===== config.mk =====
export PLATFORM = ihp-sg13g2
export DESIGN_NAME = mem_load_unit_flat
export DESIGN_NICKNAME = d
export VERILOG_FILES = /design/src/rtl/mem_load_unit_if.sv /design/src/rtl/mem_load_unit.sv /design/src/flat_wrapper.sv
export SDC_FILE = /design/constraint.sdc
export NUM_CORES = 1
export LEC_CHECK = 0
export BUFFER_PORTS_ARGS = -buffer_cell sg13g2_buf_2
export CORE_AREA = 30 30 229 133
export CTS_CLUSTER_DIAMETER = 120
export CTS_CLUSTER_SIZE = 6
export DETAILED_ROUTE_END_ITERATION = 8
export DIE_AREA = 0 0 259 163
export MAX_ROUTING_LAYER = Metal4
export PLACE_DENSITY = 0.84
export SYNTH_ARGS = -nofsm -noshare
export SYNTH_HDL_FRONTEND = slang
export SYNTH_SLANG_ARGS = --single-unit

===== constraint.sdc =====
create_clock -name clk -period 4.15 [get_ports clk]
set_clock_uncertainty 0.2 [all_clocks]
set_input_delay 0.415 -clock clk [delete_from_list [all_inputs] [get_ports clk]]
set_output_delay 0.415 -clock clk [all_outputs]
set_load 0.02 [all_outputs]

===== src/rtl/mem_load_unit_if.sv =====
// Load-unit bus bundle: pipeline request, data-memory read port, result.
// slave = load unit view, master = pipeline/memory/consumer view.
interface mem_load_unit_if #(
    parameter int DATA_W = 32,
    parameter int ADDR_W = 32
);
    logic              req_valid;
    logic              req_ready;
    logic [ADDR_W-1:0] req_addr;
    logic [1:0]        req_size;
    logic              req_signed;

    logic              mem_rd_valid;
    logic              mem_rd_ready;
    logic [ADDR_W-1:0] mem_rd_addr;
    logic              mem_rsp_valid;
    logic [DATA_W-1:0] mem_rsp_data;

    logic              rsp_valid;
    logic              rsp_ready;
    logic [DATA_W-1:0] rsp_data;
    logic              rsp_except;

    modport slave (
        input  req_valid, req_addr, req_size, req_signed,
        input  mem_rd_ready, mem_rsp_valid, mem_rsp_data,
        input  rsp_ready,
        output req_ready, mem_rd_valid, mem_rd_addr,
        output rsp_valid, rsp_data, rsp_except
    );

    modport master (
        output req_valid, req_addr, req_size, req_signed,
        output mem_rd_ready, mem_rsp_valid, mem_rsp_data,
        output rsp_ready,
        input  req_ready, mem_rd_valid, mem_rd_addr,
        input  rsp_valid, rsp_data, rsp_except
    );
endinterface


===== src/rtl/mem_load_unit.sv =====
// Load path: word-aligned memory reads, operand extract, zero/sign extend.
// Ports: clk, rst_b (async active-low), bus (mem_load_unit_if.slave):
//   req_*  : load request (addr, size=log2 bytes, signed)
//   mem_*  : word-aligned read request and read data beat
//   rsp_*  : extended result plus alignment/size exception
// Optional MEM_LOAD_SPLIT_EN: word-crossing loads use two reads instead
// of raising a misalignment exception.
module mem_load_unit #(
    parameter int DATA_W = 32,
    parameter int ADDR_W = 32
) (
    input  logic            clk,
    input  logic            rst_b,
    mem_load_unit_if.slave  bus
);
    localparam int BYTES = DATA_W / 8;
    localparam int OFF_W = $clog2(BYTES);
    localparam int SEL_W = $clog2(2 * DATA_W);

    typedef enum logic [2:0] {
        IDLE,
        RD0,
        WAIT0,
        RD1,
        WAIT1,
        RESP
    } state_e;

    state_e            state_q, state_d;
    logic              req_ready_q, req_ready_d;
    logic              mem_rd_valid_q, mem_rd_valid_d;
    logic [ADDR_W-1:0] mem_rd_addr_q, mem_rd_addr_d;
    logic              rsp_valid_q, rsp_valid_d;
    logic [DATA_W-1:0] rsp_data_q, rsp_data_d;
    logic              rsp_except_q, rsp_except_d;
    logic [OFF_W-1:0]  off_q, off_d;
    logic [1:0]        size_q, size_d;
    logic              sgn_q, sgn_d;
    logic [DATA_W-1:0] beat0_q, beat0_d;

    logic accept;
    logic size_bad;
    logic illegal;
    logic split_need;

    assign accept   = bus.req_valid & req_ready_q;
    assign size_bad = (32'd8 << bus.req_size) > 32'(DATA_W);

`ifdef MEM_LOAD_SPLIT_EN
    // Crosses into the next word when the last byte lies beyond it.
    assign split_need = (32'(off_q) + (32'd1 << size_q)) > 32'(BYTES);
    assign illegal    = size_bad;
`else
    logic [OFF_W-1:0] amask;
    assign amask      = OFF_W'((32'd1 << bus.req_size) - 32'd1);
    assign split_need = 1'b0;
    assign illegal    = size_bad
                      | (|(bus.req_addr[OFF_W-1:0] & amask));
`endif

    // Shift the two-beat window down to the operand, then extend.
    function automatic logic [DATA_W-1:0] extract(
        input logic [2*DATA_W-1:0] pair,
        input logic [OFF_W-1:0]    off,
        input logic [1:0]          size,
        input logic                sgn
    );
        logic [2*DATA_W-1:0] sh;
        logic [DATA_W-1:0]   res;
        logic                top;
        int unsigned         nb;
        sh  = pair >> {off, 3'b000};
        nb  = 32'd8 << size;
        top = sgn & sh[SEL_W'(nb - 32'd1)];
        for (int i = 0; i < DATA_W; i++) begin
            res[i] = (32'(i) < nb) ? sh[i] : top;
        end
        return res;
    endfunction

    always_comb begin
        state_d        = state_q;
        mem_rd_valid_d = mem_rd_valid_q;
        mem_rd_addr_d  = mem_rd_addr_q;
        rsp_valid_d    = rsp_valid_q;
        rsp_data_d     = rsp_data_q;
        rsp_except_d   = rsp_except_q;
        off_d          = off_q;
        size_d         = size_q;
        sgn_d          = sgn_q;
        beat0_d        = beat0_q;

        unique case (state_q)
            IDLE: begin
                if (accept) begin
                    off_d  = bus.req_addr[OFF_W-1:0];
                    size_d = bus.req_size;
                    sgn_d  = bus.req_signed;
                    if (illegal) begin
                        state_d      = RESP;
                        rsp_valid_d  = 1'b1;
                        rsp_except_d = 1'b1;
                        rsp_data_d   = '0;
                    end else begin
                        state_d        = RD0;
                        mem_rd_valid_d = 1'b1;
                        mem_rd_addr_d  = {bus.req_addr[ADDR_W-1:OFF_W],
                                          {OFF_W{1'b0}}};
                    end
                end
            end
            RD0, RD1: begin
                if (bus.mem_rd_ready) begin
                    mem_rd_valid_d = 1'b0;
                    state_d = (state_q == RD0) ? WAIT0 : WAIT1;
                end
            end
            WAIT0: begin
                if (bus.mem_rsp_valid) begin
                    beat0_d = bus.mem_rsp_data;
                    if (split_need) begin
                        state_d        = RD1;
                        mem_rd_valid_d = 1'b1;
                        // Wraps naturally at the top of the address space.
                        mem_rd_addr_d  = mem_rd_addr_q + ADDR_W'(BYTES);
                    end else begin
                        state_d      = RESP;
                        rsp_valid_d  = 1'b1;
                        rsp_except_d = 1'b0;
                        rsp_data_d   = extract(
                            {{DATA_W{1'b0}}, bus.mem_rsp_data},
                            off_q, size_q, sgn_q);
                    end
                end
            end
            WAIT1: begin
                if (bus.mem_rsp_valid) begin
                    state_d      = RESP;
                    rsp_valid_d  = 1'b1;
                    rsp_except_d = 1'b0;
                    rsp_data_d   = extract(
                        {bus.mem_rsp_data, beat0_q},
                        off_q, size_q, sgn_q);
                end
            end
            RESP: begin
                if (bus.rsp_ready) begin
                    state_d      = IDLE;
                    rsp_valid_d  = 1'b0;
                    rsp_except_d = 1'b0;
                    rsp_data_d   = '0;
                end
            end
            default: state_d = IDLE;
        endcase

        req_ready_d = (state_d == IDLE);
    end

    always_ff @(posedge clk or negedge rst_b) begin
        if (!rst_b) begin
            state_q        <= IDLE;
            req_ready_q    <= 1'b0;
            mem_rd_valid_q <= 1'b0;
            mem_rd_addr_q  <= '0;
            rsp_valid_q    <= 1'b0;
            rsp_data_q     <= '0;
            rsp_except_q   <= 1'b0;
            off_q          <= '0;
            size_q         <= '0;
            sgn_q          <= 1'b0;
            beat0_q        <= '0;
        end else begin
            state_q        <= state_d;
            req_ready_q    <= req_ready_d;
            mem_rd_valid_q <= mem_rd_valid_d;
            mem_rd_addr_q  <= mem_rd_addr_d;
            rsp_valid_q    <= rsp_valid_d;
            rsp_data_q     <= rsp_data_d;
            rsp_except_q   <= rsp_except_d;
            off_q          <= off_d;
            size_q         <= size_d;
            sgn_q          <= sgn_d;
            beat0_q        <= beat0_d;
        end
    end

    assign bus.req_ready    = req_ready_q;
    assign bus.mem_rd_valid = mem_rd_valid_q;
    assign bus.mem_rd_addr  = mem_rd_addr_q;
    assign bus.rsp_valid    = rsp_valid_q;
    assign bus.rsp_data     = rsp_data_q;
    assign bus.rsp_except   = rsp_except_q;
endmodule

===== src/flat_wrapper.sv =====
// flat-port wrapper written by rule: the top's interface ports become plain ports
module mem_load_unit_flat 
#(
    parameter int DATA_W = 32,
    parameter int ADDR_W = 32
)
  (clk, rst_b, bus_req_valid, bus_req_addr, bus_req_size, bus_req_signed, bus_mem_rd_ready, bus_mem_rsp_valid, bus_mem_rsp_data, bus_rsp_ready, bus_req_ready, bus_mem_rd_valid, bus_mem_rd_addr, bus_rsp_valid, bus_rsp_data, bus_rsp_except);
  mem_load_unit_if #(.DATA_W(DATA_W), .ADDR_W(ADDR_W)) bus_i ();
  input  logic clk;
  input  logic rst_b;
  input wire logic [$bits(bus_i.req_valid)-1:0] bus_req_valid;
  input wire logic [$bits(bus_i.req_addr)-1:0] bus_req_addr;
  input wire logic [$bits(bus_i.req_size)-1:0] bus_req_size;
  input wire logic [$bits(bus_i.req_signed)-1:0] bus_req_signed;
  input wire logic [$bits(bus_i.mem_rd_ready)-1:0] bus_mem_rd_ready;
  input wire logic [$bits(bus_i.mem_rsp_valid)-1:0] bus_mem_rsp_valid;
  input wire logic [$bits(bus_i.mem_rsp_data)-1:0] bus_mem_rsp_data;
  input wire logic [$bits(bus_i.rsp_ready)-1:0] bus_rsp_ready;
  output wire logic [$bits(bus_i.req_ready)-1:0] bus_req_ready;
  output wire logic [$bits(bus_i.mem_rd_valid)-1:0] bus_mem_rd_valid;
  output wire logic [$bits(bus_i.mem_rd_addr)-1:0] bus_mem_rd_addr;
  output wire logic [$bits(bus_i.rsp_valid)-1:0] bus_rsp_valid;
  output wire logic [$bits(bus_i.rsp_data)-1:0] bus_rsp_data;
  output wire logic [$bits(bus_i.rsp_except)-1:0] bus_rsp_except;
  assign bus_i.req_valid = bus_req_valid;
  assign bus_i.req_addr = bus_req_addr;
  assign bus_i.req_size = bus_req_size;
  assign bus_i.req_signed = bus_req_signed;
  assign bus_i.mem_rd_ready = bus_mem_rd_ready;
  assign bus_i.mem_rsp_valid = bus_mem_rsp_valid;
  assign bus_i.mem_rsp_data = bus_mem_rsp_data;
  assign bus_i.rsp_ready = bus_rsp_ready;
  assign bus_req_ready = bus_i.req_ready;
  assign bus_mem_rd_valid = bus_i.mem_rd_valid;
  assign bus_mem_rd_addr = bus_i.mem_rd_addr;
  assign bus_rsp_valid = bus_i.rsp_valid;
  assign bus_rsp_data = bus_i.rsp_data;
  assign bus_rsp_except = bus_i.rsp_except;
  mem_load_unit #(.DATA_W(DATA_W), .ADDR_W(ADDR_W)) u_core (.clk(clk), .rst_b(rst_b), .bus(bus_i));
endmodule

==> impl_metrics.py, run 1 <==
metrics = {
    "synth": {
        "ys_seq_elements": 106,
        "synth_xor_area_frac": 0,
        "synth_ff_type": "dfrbpq_1",
        "synth-seq-area-share": 0.483,
        "synth_top_area_share": 0.483,
        "synth_top_area_cell": "dfrbpq_1",
        "synthMuxAreaShare": 0.223,
        "synth_cell_types": 30,
        "yosys_warnings": 1,
        "syn_area_um2": 10800,
        "syn_inst": 568,
        "syn_avg_cell_area_um2": 18.9,
        "synth-simple-area-share": 0.114,
        "yosys-top-cells-area": "dfrbpq_1 48%, mux2_1 15%, mux4_1 7.1%, o21ai_1 4.3%, nand2_1 3.7%",
        "synth-compound-area-share": 0.122,
        "synth_comb_area_leader": "multiplexers",
    },
    "timing": {
        "setup_viol": 0,
        "finalHoldViolations": 0,
        "layout_min_cycle_time_ps": 2270,
        "relSlewSlack": 0.807,
        "worst_slew_pin_slew_ps": 485,
        "drv_fanout": 1,
        "tns_ps": 0,
        "max_freq_mhz": 440,
        "fin_crit_sh": 0.548,
        "hold-worst-slack_ps": 86.4,
        "drv_slew": 0,
        "rsz0062_at_grt": "false",
    },
    "clock_tree": {
        "post-cts-setup-buffers": 0,
        "cts_resized": 0,
        "clk_transition_reported_paths_ps": 30,
        "htree_levels": 4,
        "clockBufferDepth": 2,
        "cts_buffers": 17,
        "ctsHoldBuffers": 0,
        "worstSkewPairLatency_ps": 300,
        "clock-sinks": 106,
        "cts_tree": "built",
        "root_buffer": "buf_8",
    },
    "drt": {
        "wirelength_metal2_um": 13600,
        "vias": 5059,
        "drt-wirelength-per-cell_um": 36.3,
        "drc": 0,
        "wl_um": 27200,
        "via_per_inst": 6.75,
        "wl_metal3_um": 12900,
        "firstDrtPassIters": 5,
        "dr_wl_metal4_um": 672,
        "drtAntennaViolNets": 0,
        "drtIter0Drc": 363,
    },
    "worst_hold_path": {
        "min_path_type": "reg -> reg",
        "min_to": "u_core.bus.rsp_data[5]",
        "worstHoldStart": "u_core.bus.rsp_data[5]",
        "hold_path_depth": 2,
    },
    "worst_setup_path": {
        "slowest_delay_ps": 250,
        "cp_max_fo": 8,
        "reg2reg_depth": 11,
        "crit_arrival_ps": 2250,
        "rr_startpoint": "u_core.off_q[1]",
        "end_kind": "flip-flop",
        "slowest_stage": "dfrbpq_1",
        "cp.required_ps": 4120,
        "cp_cell_sequence": "buf_1 -> buf_1 -> buf_1 -> buf_1 -> buf_1 -> mux2_1 -> a22oi_1 -> nor2b_1 -> a21o_1 -> a21oi_1 -> a22oi_1",
        "critPathLaunchType": "flip-flop",
        "crit_top_cell": "buf_1",
        "reg2reg_to": "u_core.bus.rsp_data[11]",
        "r2r_slack_ps": 1880,
        "worstSetupPathType": "reg -> reg",
    },
    "power_and_ir_drop": {
        "p_per_area_nw_per_um2": 403,
        "p_clk_frac": 0.171,
        "power.switching_mw": 1.60,
        "leakage_nw": 563,
        "power_report.internal_total_mw": 3.56,
        "p_sw_frac": 0.311,
        "power_frac_comb": 0.390,
        "pwr-share-seq": 0.438,
        "vdd_drop_max_v": 0.00634,
    },
    "cells_and_area": {
        "area_delta_synth_final_pct": 19.1,
        "final_util": 0.632,
        "layout_common_cells": "138 x buf_2, 106 x dfrbpq_1, 90 x mux2_1",
        "drive_gt1_frac": 0.210,
        "antennaDiodeCount": 0,
        "final_common_cell": "buf_2",
        "fin_nets": 818,
    },
    "global_routing": {
        "metal4_usage": 0.000311,
        "grt_max_degree": 17,
        "use_metal2": 0.193,
        "grt_pass1_vias": 5366,
        "antenna_found_initial": 0,
        "grt_pass1_wl_um": 39800,
        "metal3_usage": 0.147,
        "gr-total-overflow": 0,
        "busiest_layer": "Metal2",
        "grt_usage": 0.116,
    },
    "die": {
        "dieArea_um2": 42200,
        "rows": 27,
        "coreArea_um2": 20300,
        "start_util": 0.530,
        "n_tap_cell": 0,
        "dieWidth_um": 259,
        "die_h_um": 163,
        "ioPinCount": 141,
    },
    "place": {
        "portBuffers": 138,
        "dp_hpwl_um": 22100,
        "gp_congestion": 0.665,
    },
    "run_status": {
        "outcome": "finished with violations",
        "failed_checks": "max-fanout violations",
    },
    "run": {
        "cap_violations": 0,
    },
}
==> cell type report <==
type / count / area (um2)
clock buffer: 17 / 749
timing repair buffer: 208 / 1760
inverter: 25 / 136
tie: 2 / 14.5
multi-input combinational: 385 / 4930
fill: 979 / 7470
clock inverter: 6 / 32.7
sequential: 106 / 5190
==> power by group through the flow <==
stage / Clock (mW) / Combinational, mW / Sequential, mW
after floorplan: 0 / 1.28 / 2.36
after global placement: 0 / 1.92 / 2.25
after detailed placement: 0 / 1.98 / 2.27
after CTS: 0.893 / 2.00 / 2.26
after global routing: 0.933 / 2.14 / 2.30
final: 0.884 / 2.02 / 2.26
==> metrics by stage <==
step | setup WS, ps | std cells | instance area, um2 | power [mW]
floorplan | 2600 | 569 | 10800 | 3.63
global placement | 2050 | 726 | 12000 | 4.18
detailed placement | 1930 | 726 | 12000 | 4.25
CTS | 1930 | 749 | 12800 | 5.15
global route | 1770 | 749 | 12800 | 5.38
finish | 1880 | 749 | 12800 | 5.16
==> synthesized netlist by cell type, drive strengths merged, types with 8 or more instances <==
| cell type | count |
|---|---|
| a21oi | 28 |
| nor2b | 17 |
| mux2 | 90 |
| nand2 | 55 |
| o21ai | 51 |
| a221oi | 9 |
| nor2 | 19 |
| and2 | 14 |
| inv | 25 |
| mux4 | 20 |
| nand3 | 13 |
| nor3 | 8 |
| buf | 51 |
| dfrbpq | 106 |
| a22oi | 35 |
==> flip-flops by register name, indices dropped and copies added (netlist names) <==
signal,count
u_core.beat0_q,32
u_core.bus.mem_rd_addr,30
u_core.bus.mem_rd_valid,1
u_core.bus.req_ready,1
u_core.bus.rsp_data,32
u_core.bus.rsp_except,1
u_core.bus.rsp_valid,1
u_core.off_q,2
u_core.sgn_q,1
u_core.size_q,2
u_core.state_q,3
==> metal layers <==
| layer | share of wire | vias to the layer above |
|---|---|---|
| Metal1 | - | 2487 |
| Metal4 | 0.025 | 0 |
| Metal2 | 0.50 | 2415 |
| Metal3 | 0.48 | 157 |
| Metal5 | 0 | - |
==> critical path: cells and delay by family, from the launching register on <==
family | cells | cell delay, ps
AND/OR/NAND/NOR | 1 | 50
AO/OA/AOI/OAI | 4 | 360
multiplexers | 1 | 220
flip-flops | 1 | 250
buffers and inverters | 5 | 1080
==> worst max-delay path by stage <==
stage                              endpoint  cells after the start  slack (ps)                 start
CTS                 u_core.bus.rsp_data[11]                     11        1930       u_core.off_q[1]
detailed placement  u_core.bus.rsp_data[11]                     11        1930       u_core.off_q[1]
finish              u_core.bus.rsp_data[11]                     11        1880       u_core.off_q[1]
floorplan           u_core.bus.rsp_data[24]                      7        2600  bus_mem_rsp_data[15]
global placement    u_core.bus.rsp_data[11]                     11        2050       u_core.off_q[1]
global route        u_core.bus.rsp_data[11]                     11        1770       u_core.off_q[1]
==> logic make-up after synthesis <==
| logic type | after synthesis |
|---|---|
| AND/OR/NAND/NOR | 146 |
| AO/OA/AOI/OAI | 129 |
| multiplexers | 110 |
| flip-flops | 106 |
| buffers and inverters | 76 |
| other | 1 |
No activity file was read; power rests on OpenSTA's default activity.
==> run 2: changes to the inputs <==
Settings changed: ABC_AREA set to 1, CORE_AREA 30 30 229 133 to 30 30 234 136, DIE_AREA 0 0 259 163 to 0 0 264 166, PLACE_DENSITY 0.84 to 0.83.
Clock period 4.15 ns to 2.18 ns, I/O delays scaled along.
==> impl_metrics.py, run 2 <==
metrics = {
    "drt": {
        "drtIter0Drc": 440,
        "wl_um": 30800,
        "via_per_inst": 6.11,
        "drtAntennaViolNets": 0,
        "vias": 6253,
        "drt-wirelength-per-cell_um": 30.1,
        "firstDrtPassIters": 5,
        "drc": 0,
    },
    "worst_setup_path": {
        "end_kind": "flip-flop",
        "endpoint": "u_core.bus.rsp_data[6]",
        "r2r_slack_ps": 230,
        "cp_max_fo": 8,
        "cp.required_ps": 2160,
        "crit_arrival_ps": 1930,
        "worstSetupPathType": "reg -> reg",
        "critPathLaunchType": "flip-flop",
        "startpoint": "u_core.off_q[0]",
        "reg2reg_to": "u_core.bus.rsp_data[6]",
        "rr_startpoint": "u_core.off_q[0]",
        "reg2reg_depth": 8,
    },
    "synth": {
        "ys_seq_elements": 106,
        "syn_avg_cell_area_um2": 15.0,
        "syn_inst": 754,
        "yosys_warnings": 1,
        "synth_common_cells": "146 x nand2_1, 106 x dfrbpq_1, 91 x o21ai_1",
        "synth_cell_types": 33,
        "synth_top_area_cell": "dfrbpq_1",
        "syn_area_um2": 11300,
        "synth_ff_type": "dfrbpq_1",
        "yosys-top-cells-area": "dfrbpq_1 46%, nand2_1 9.4%, o21ai_1 7.3%, mux2_1 7.2%, a21oi_1 4.5%",
        "yosysMostFrequentCell": "nand2_1",
        "synth_top_area_share": 0.460,
        "synth-seq-area-share": 0.460,
    },
    "die": {
        "ioPinCount": 141,
        "rows": 27,
        "start_util": 0.543,
        "coreArea_um2": 20800,
        "dieArea_um2": 43800,
        "dieWidth_um": 264,
        "die_h_um": 166,
        "n_tap_cell": 0,
    },
    "global_routing": {
        "grt_max_degree": 17,
        "grt_pass1_wl_um": 45900,
        "grt_pass1_vias": 6411,
        "grt_usage": 0.126,
        "antenna_found_initial": 0,
        "gr-total-overflow": 0,
    },
    "cells_and_area": {
        "layout_common_cells": "146 x nand2_1, 144 x buf_2, 106 x dfrbpq_1",
        "final_common_cell": "nand2_1",
        "fin_cells": 1023,
        "antennaDiodeCount": 0,
        "drive_gt1_frac": 0.196,
        "area_delta_synth_final_pct": 28.5,
        "fin_nets": 1092,
    },
    "timing": {
        "hold-worst-slack_ps": 38.8,
        "layout_min_cycle_time_ps": 1950,
        "rsz0062_at_grt": "false",
        "worst_slew_pin_slew_ps": 418,
        "drv_slew": 0,
        "max_freq_mhz": 512,
        "fin_crit_sh": 0.896,
        "drv_fanout": 1,
        "relSlewSlack": 0.833,
        "finalHoldViolations": 0,
        "tns_ps": 0,
        "setup_viol": 0,
    },
    "place": {
        "dp_hpwl_um": 24200,
        "gp_congestion": 0.680,
        "portBuffers": 138,
        "placed_cells": 931,
    },
    "clock_tree": {
        "clockBufferDepth": 2,
        "htree_levels": 4,
        "root_buffer": "buf_8",
        "cts_resized": 0,
        "clk_transition_reported_paths_ps": 30,
        "worstSkewPairLatency_ps": 300,
        "cts_tree": "built",
        "clock-sinks": 106,
        "cts_buffers": 17,
    },
    "run": {
        "cap_violations": 0,
    },
    "power_and_ir_drop": {
        "pwr-share-seq": 0.417,
        "p_sw_frac": 0.355,
        "power_frac_comb": 0.424,
        "power.switching_mw": 3.73,
        "vdd_drop_max_v": 0.0144,
        "p_clk_frac": 0.160,
        "leakage_nw": 507,
        "p_total_mw": 10.5,
        "p_per_area_nw_per_um2": 725,
        "power_report.internal_total_mw": 6.78,
    },
    "worst_hold_path": {
        "min_path_type": "in -> reg",
        "hold_path_depth": 3,
    },
    "run_status": {
        "failed_checks": "max-fanout violations",
        "outcome": "finished with violations",
    },
}
-- run 2: changes by cell type after synthesis, moves of 19 or more --
cell,previous run,this run
a21oi_1,27,56
mux2_1,90,45
nand2_1,55,146
o21ai_1,51,91
a22oi_1,35,12
inv_1,25,57
nand3_1,13,32
mux4_1,20,0
nor2_1,18,55
-- run 2: cell type report --
cell class / instances / area (um2)
clock buffer: 17 / 749
fill: 964 / 6270
timing repair buffer: 297 / 3050
clock inverter: 6 / 32.7
multi-input combinational: 526 / 5020
inverter: 69 / 441
tie: 2 / 14.5
sequential: 106 / 5190
-- run 2: how the worst min path moves through the flow --
| stage | startpoint | end |
|---|---|---|
| after floorplan | u_core.beat0_q[1] | u_core.beat0_q[1] |
| after global placement | u_core.beat0_q[6] | u_core.beat0_q[6] |
| after detailed placement | u_core.beat0_q[1] | u_core.beat0_q[1] |
| after CTS | bus_mem_rsp_valid | u_core.state_q[0] |
| after global routing | bus_mem_rsp_valid | u_core.state_q[0] |
| final | bus_mem_rsp_valid | u_core.state_q[0] |
-- run 2: power by group through the flow --
stage	sequential, mW	combinational, mW	clock (mW)
2_1_floorplan	4.57	2.76	0
3_3_place_gp	4.38	4.19	0
3_5_place_dp	4.39	4.25	0
4_1_cts	4.37	4.35	1.69
5_1_grt	4.44	4.80	1.75
6_report	4.38	4.45	1.68
-- run 2: per-stage QoR --
step	area, um2	worst slack, ps	util
after floorplan	11300	866	-
after global placement	12600	411	0.606
after detailed placement	12600	346	0.606
after CTS	14500	340	0.698
after global routing	14500	194	0.698
final	14500	227	0.698
-- run 2: critical path: stages, from the launching register on --
cell and delay, ps:
dfrbpq_1 240, buf_1 230, buf_1 240, buf_1 210, nor2_1 80, nor3_1 260, a21oi_1 90, o21ai_1 160
mux2_1 130
-- run 2: cell families after synthesis --
kind of cell	Yosys count	synth area share
other cells	1	0.000643
compound gates	178	0.152
simple gates	302	0.219
flops	106	0.460
xor+xnor	1	0.00129
buf+inv	121	0.0944
mux	45	0.0723
-- run 2: timing repair --
| action | in CTS | in global routing |
|---|---|---|
| hold buffers | 69 | 0 |
| endpoints found under the setup margin | 0 | 0 |
| setup buffers | 0 | 0 |
| hold endpoints to repair | 71 | 0 |
-- run 2: per-layer routing --
layer	vias up	wire [um]	track usage
Metal2	2897	14600	0.204
Metal3	258	15000	0.164
Metal5	-	0	-
Metal1	3098	-	-
Metal4	0	1250	0.000679
==> run 3: changes to the inputs <==
Settings changed: CORE_AREA 30 30 234 136 to 30 30 285 161, DIE_AREA 0 0 264 166 to 0 0 315 191, PLACE_DENSITY 0.83 to 0.58.
==> impl_metrics.py, run 3 (synthesized netlist as in run 2, its figures left out) <==
metrics = {
    "timing": {
        "max_freq_mhz": 549,
        "fin_crit_sh": 0.835,
        "drv_slew": 0,
        "hold-worst-slack_ps": 39.6,
        "relSlewSlack": 0.840,
        "drv_fanout": 1,
        "finalHoldViolations": 0,
        "worst_slew_pin_slew_ps": 401,
        "layout_min_cycle_time_ps": 1820,
        "setup_ws_ps": 360,
        "setup_viol": 0,
        "tns_ps": 0,
        "rsz0062_at_grt": "false",
    },
    "cells_and_area": {
        "multi_input_area_um2": 5020,
        "area_delta_synth_final_pct": 28.7,
        "drive_gt1_frac": 0.195,
        "design_area_um2": 14500,
        "antennaDiodeCount": 0,
        "final_common_cell": "nand2_1",
        "regArea_um2": 5190,
        "n_fill_cell": 2031,
        "fin_nets": 1094,
        "fin_cells": 1025,
        "layout_common_cells": "146 x nand2_1, 144 x buf_2, 106 x dfrbpq_1",
    },
    "die": {
        "n_tap_cell": 0,
        "dieArea_um2": 60200,
        "dieWidth_um": 315,
        "die_h_um": 191,
        "start_util": 0.345,
        "rows": 34,
        "ioPinCount": 141,
        "coreArea_um2": 32700,
    },
    "worst_setup_path": {
        "critPathLaunchType": "flip-flop",
        "worstSetupPathType": "reg -> reg",
        "crit_arrival_ps": 1800,
        "path_buf_inv": 4,
        "end_kind": "flip-flop",
        "slowest_stage": "dfrbpq_1",
        "cpLargestDelayFamily": "buffers and inverters",
        "cp_cell_sequence": "buf_1 -> buf_1 -> buf_1 -> buf_1 -> a21oi_1 -> o21ai_1 -> nand2_1 -> a21oi_1 -> a21oi_1",
        "slowest_delay_ps": 280,
        "crit_top_cell": "buf_1",
        "cp_max_fo": 8,
        "cp.required_ps": 2160,
    },
    "power_and_ir_drop": {
        "power_frac_comb": 0.421,
        "p_sw_frac": 0.355,
        "leakage_nw": 1220,
        "power_report.internal_total_mw": 6.79,
        "p_per_area_nw_per_um2": 724,
        "p_clk_frac": 0.162,
        "vdd_drop_max_v": 0.0197,
        "power.switching_mw": 3.73,
        "pwr-share-seq": 0.417,
    },
    "drt": {
        "wl_um": 31700,
        "firstDrtPassIters": 4,
        "vias": 5863,
        "drtIter0Drc": 219,
        "drt-wirelength-per-cell_um": 30.9,
        "via_per_inst": 5.72,
        "drtAntennaViolNets": 0,
        "drc": 0,
    },
    "run_status": {
        "outcome": "finished with violations",
        "failed_checks": "max-fanout violations",
    },
    "place": {
        "place_ws_ps": 405,
        "gp_congestion": 0.639,
        "placed_cells": 932,
        "portBuffers": 138,
        "dpl_cell_area_um2": 12600,
        "dp_hpwl_um": 26000,
    },
    "global_routing": {
        "grt_pass1_wl_um": 46000,
        "grt_pass1_vias": 6531,
        "grt_max_degree": 17,
        "antenna_found_initial": 0,
        "grt_usage": 0.0944,
        "gr-total-overflow": 0,
    },
    "clock_tree": {
        "root_buffer": "buf_8",
        "htree_levels": 4,
        "worstSkewPairLatency_ps": 300,
        "clockBufferDepth": 2,
        "cts_resized": 0,
        "cts_tree": "built",
        "post-cts-setup-buffers": 0,
        "clock-sinks": 106,
        "clk_transition_reported_paths_ps": 30,
        "ctsHoldBuffers": 70,
        "cts_buffers": 17,
    },
    "worst_hold_path": {
        "min_path_type": "in -> reg",
    },
    "run": {
        "cap_violations": 0,
    },
}
[run 3: changes by cell type in the layout (fill, tap and decap cells not counted)]
cell,before,now
buf_1,83,84
dlygate4sd3_1,69,70
[run 3: worst min-delay path, stage by stage]
cell     delay (ps)
buf_2            60
nand2_1          50
nor2_1           90
nand2_1          50
o21ai_1          40
[run 3: layout make-up]
| cell class | count | share of cell area |
|---|---|---|
| Clock buffer | 17 | 0.0516 |
| Clock inverter | 6 | 0.00225 |
| Inverter | 69 | 0.0304 |
| Multi-Input combinational cell | 526 | 0.346 |
| Sequential cell | 106 | 0.357 |
| Tie cell | 2 | 0.000999 |
| Timing Repair Buffer | 299 | 0.212 |
[run 3: stage by stage]
stage / total power, mW / utilization
2_1_floorplan: 7.33 / -
3_3_place_gp: 8.73 / 0.385
3_5_place_dp: 8.71 / 0.385
4_1_cts: 10.5 / 0.444
5_1_grt: 11.1 / 0.444
6_report: 10.5 / 0.444
[run 3: metal layers]
layer | share of wire | global-route usage | wire length [um]
Metal3 | 0.54 | 0.138 | 17000
Metal5 | 0 | - | 0
Metal2 | 0.45 | 0.134 | 14300
Metal4 | 0.012 | 0 | 387
[run 3: path summary, 6_finish.rpt]
kind / endpoint / from / slack [ps] / cells past startpoint
min in group asynchronous: u_core.bus.rsp_data[12] / rst_b / 90 / 2
hold / removal: u_core.sgn_q / bus_req_valid / 40 / 5
max in group asynchronous: u_core.bus.rsp_data[16] / rst_b / 1220 / 3
setup / recovery: u_core.bus.rsp_data[13] / u_core.off_q[1] / 360 / 9
setup reg to reg: u_core.bus.rsp_data[13] / u_core.off_q[1] / 360 / 9
hold reg to reg: u_core.beat0_q[22] / u_core.beat0_q[22] / 90 / 2
[run 3: power groups by stage]
| stage | Combinational [mW] | Clock, mW | Sequential, mW |
|---|---|---|---|
| 2_1_floorplan | 2.76 | 0 | 4.57 |
| 3_3_place_gp | 4.32 | 0 | 4.41 |
| 3_5_place_dp | 4.29 | 0 | 4.41 |
| 4_1_cts | 4.41 | 1.74 | 4.39 |
| 5_1_grt | 4.86 | 1.81 | 4.46 |
| 6_report | 4.43 | 1.70 | 4.39 |
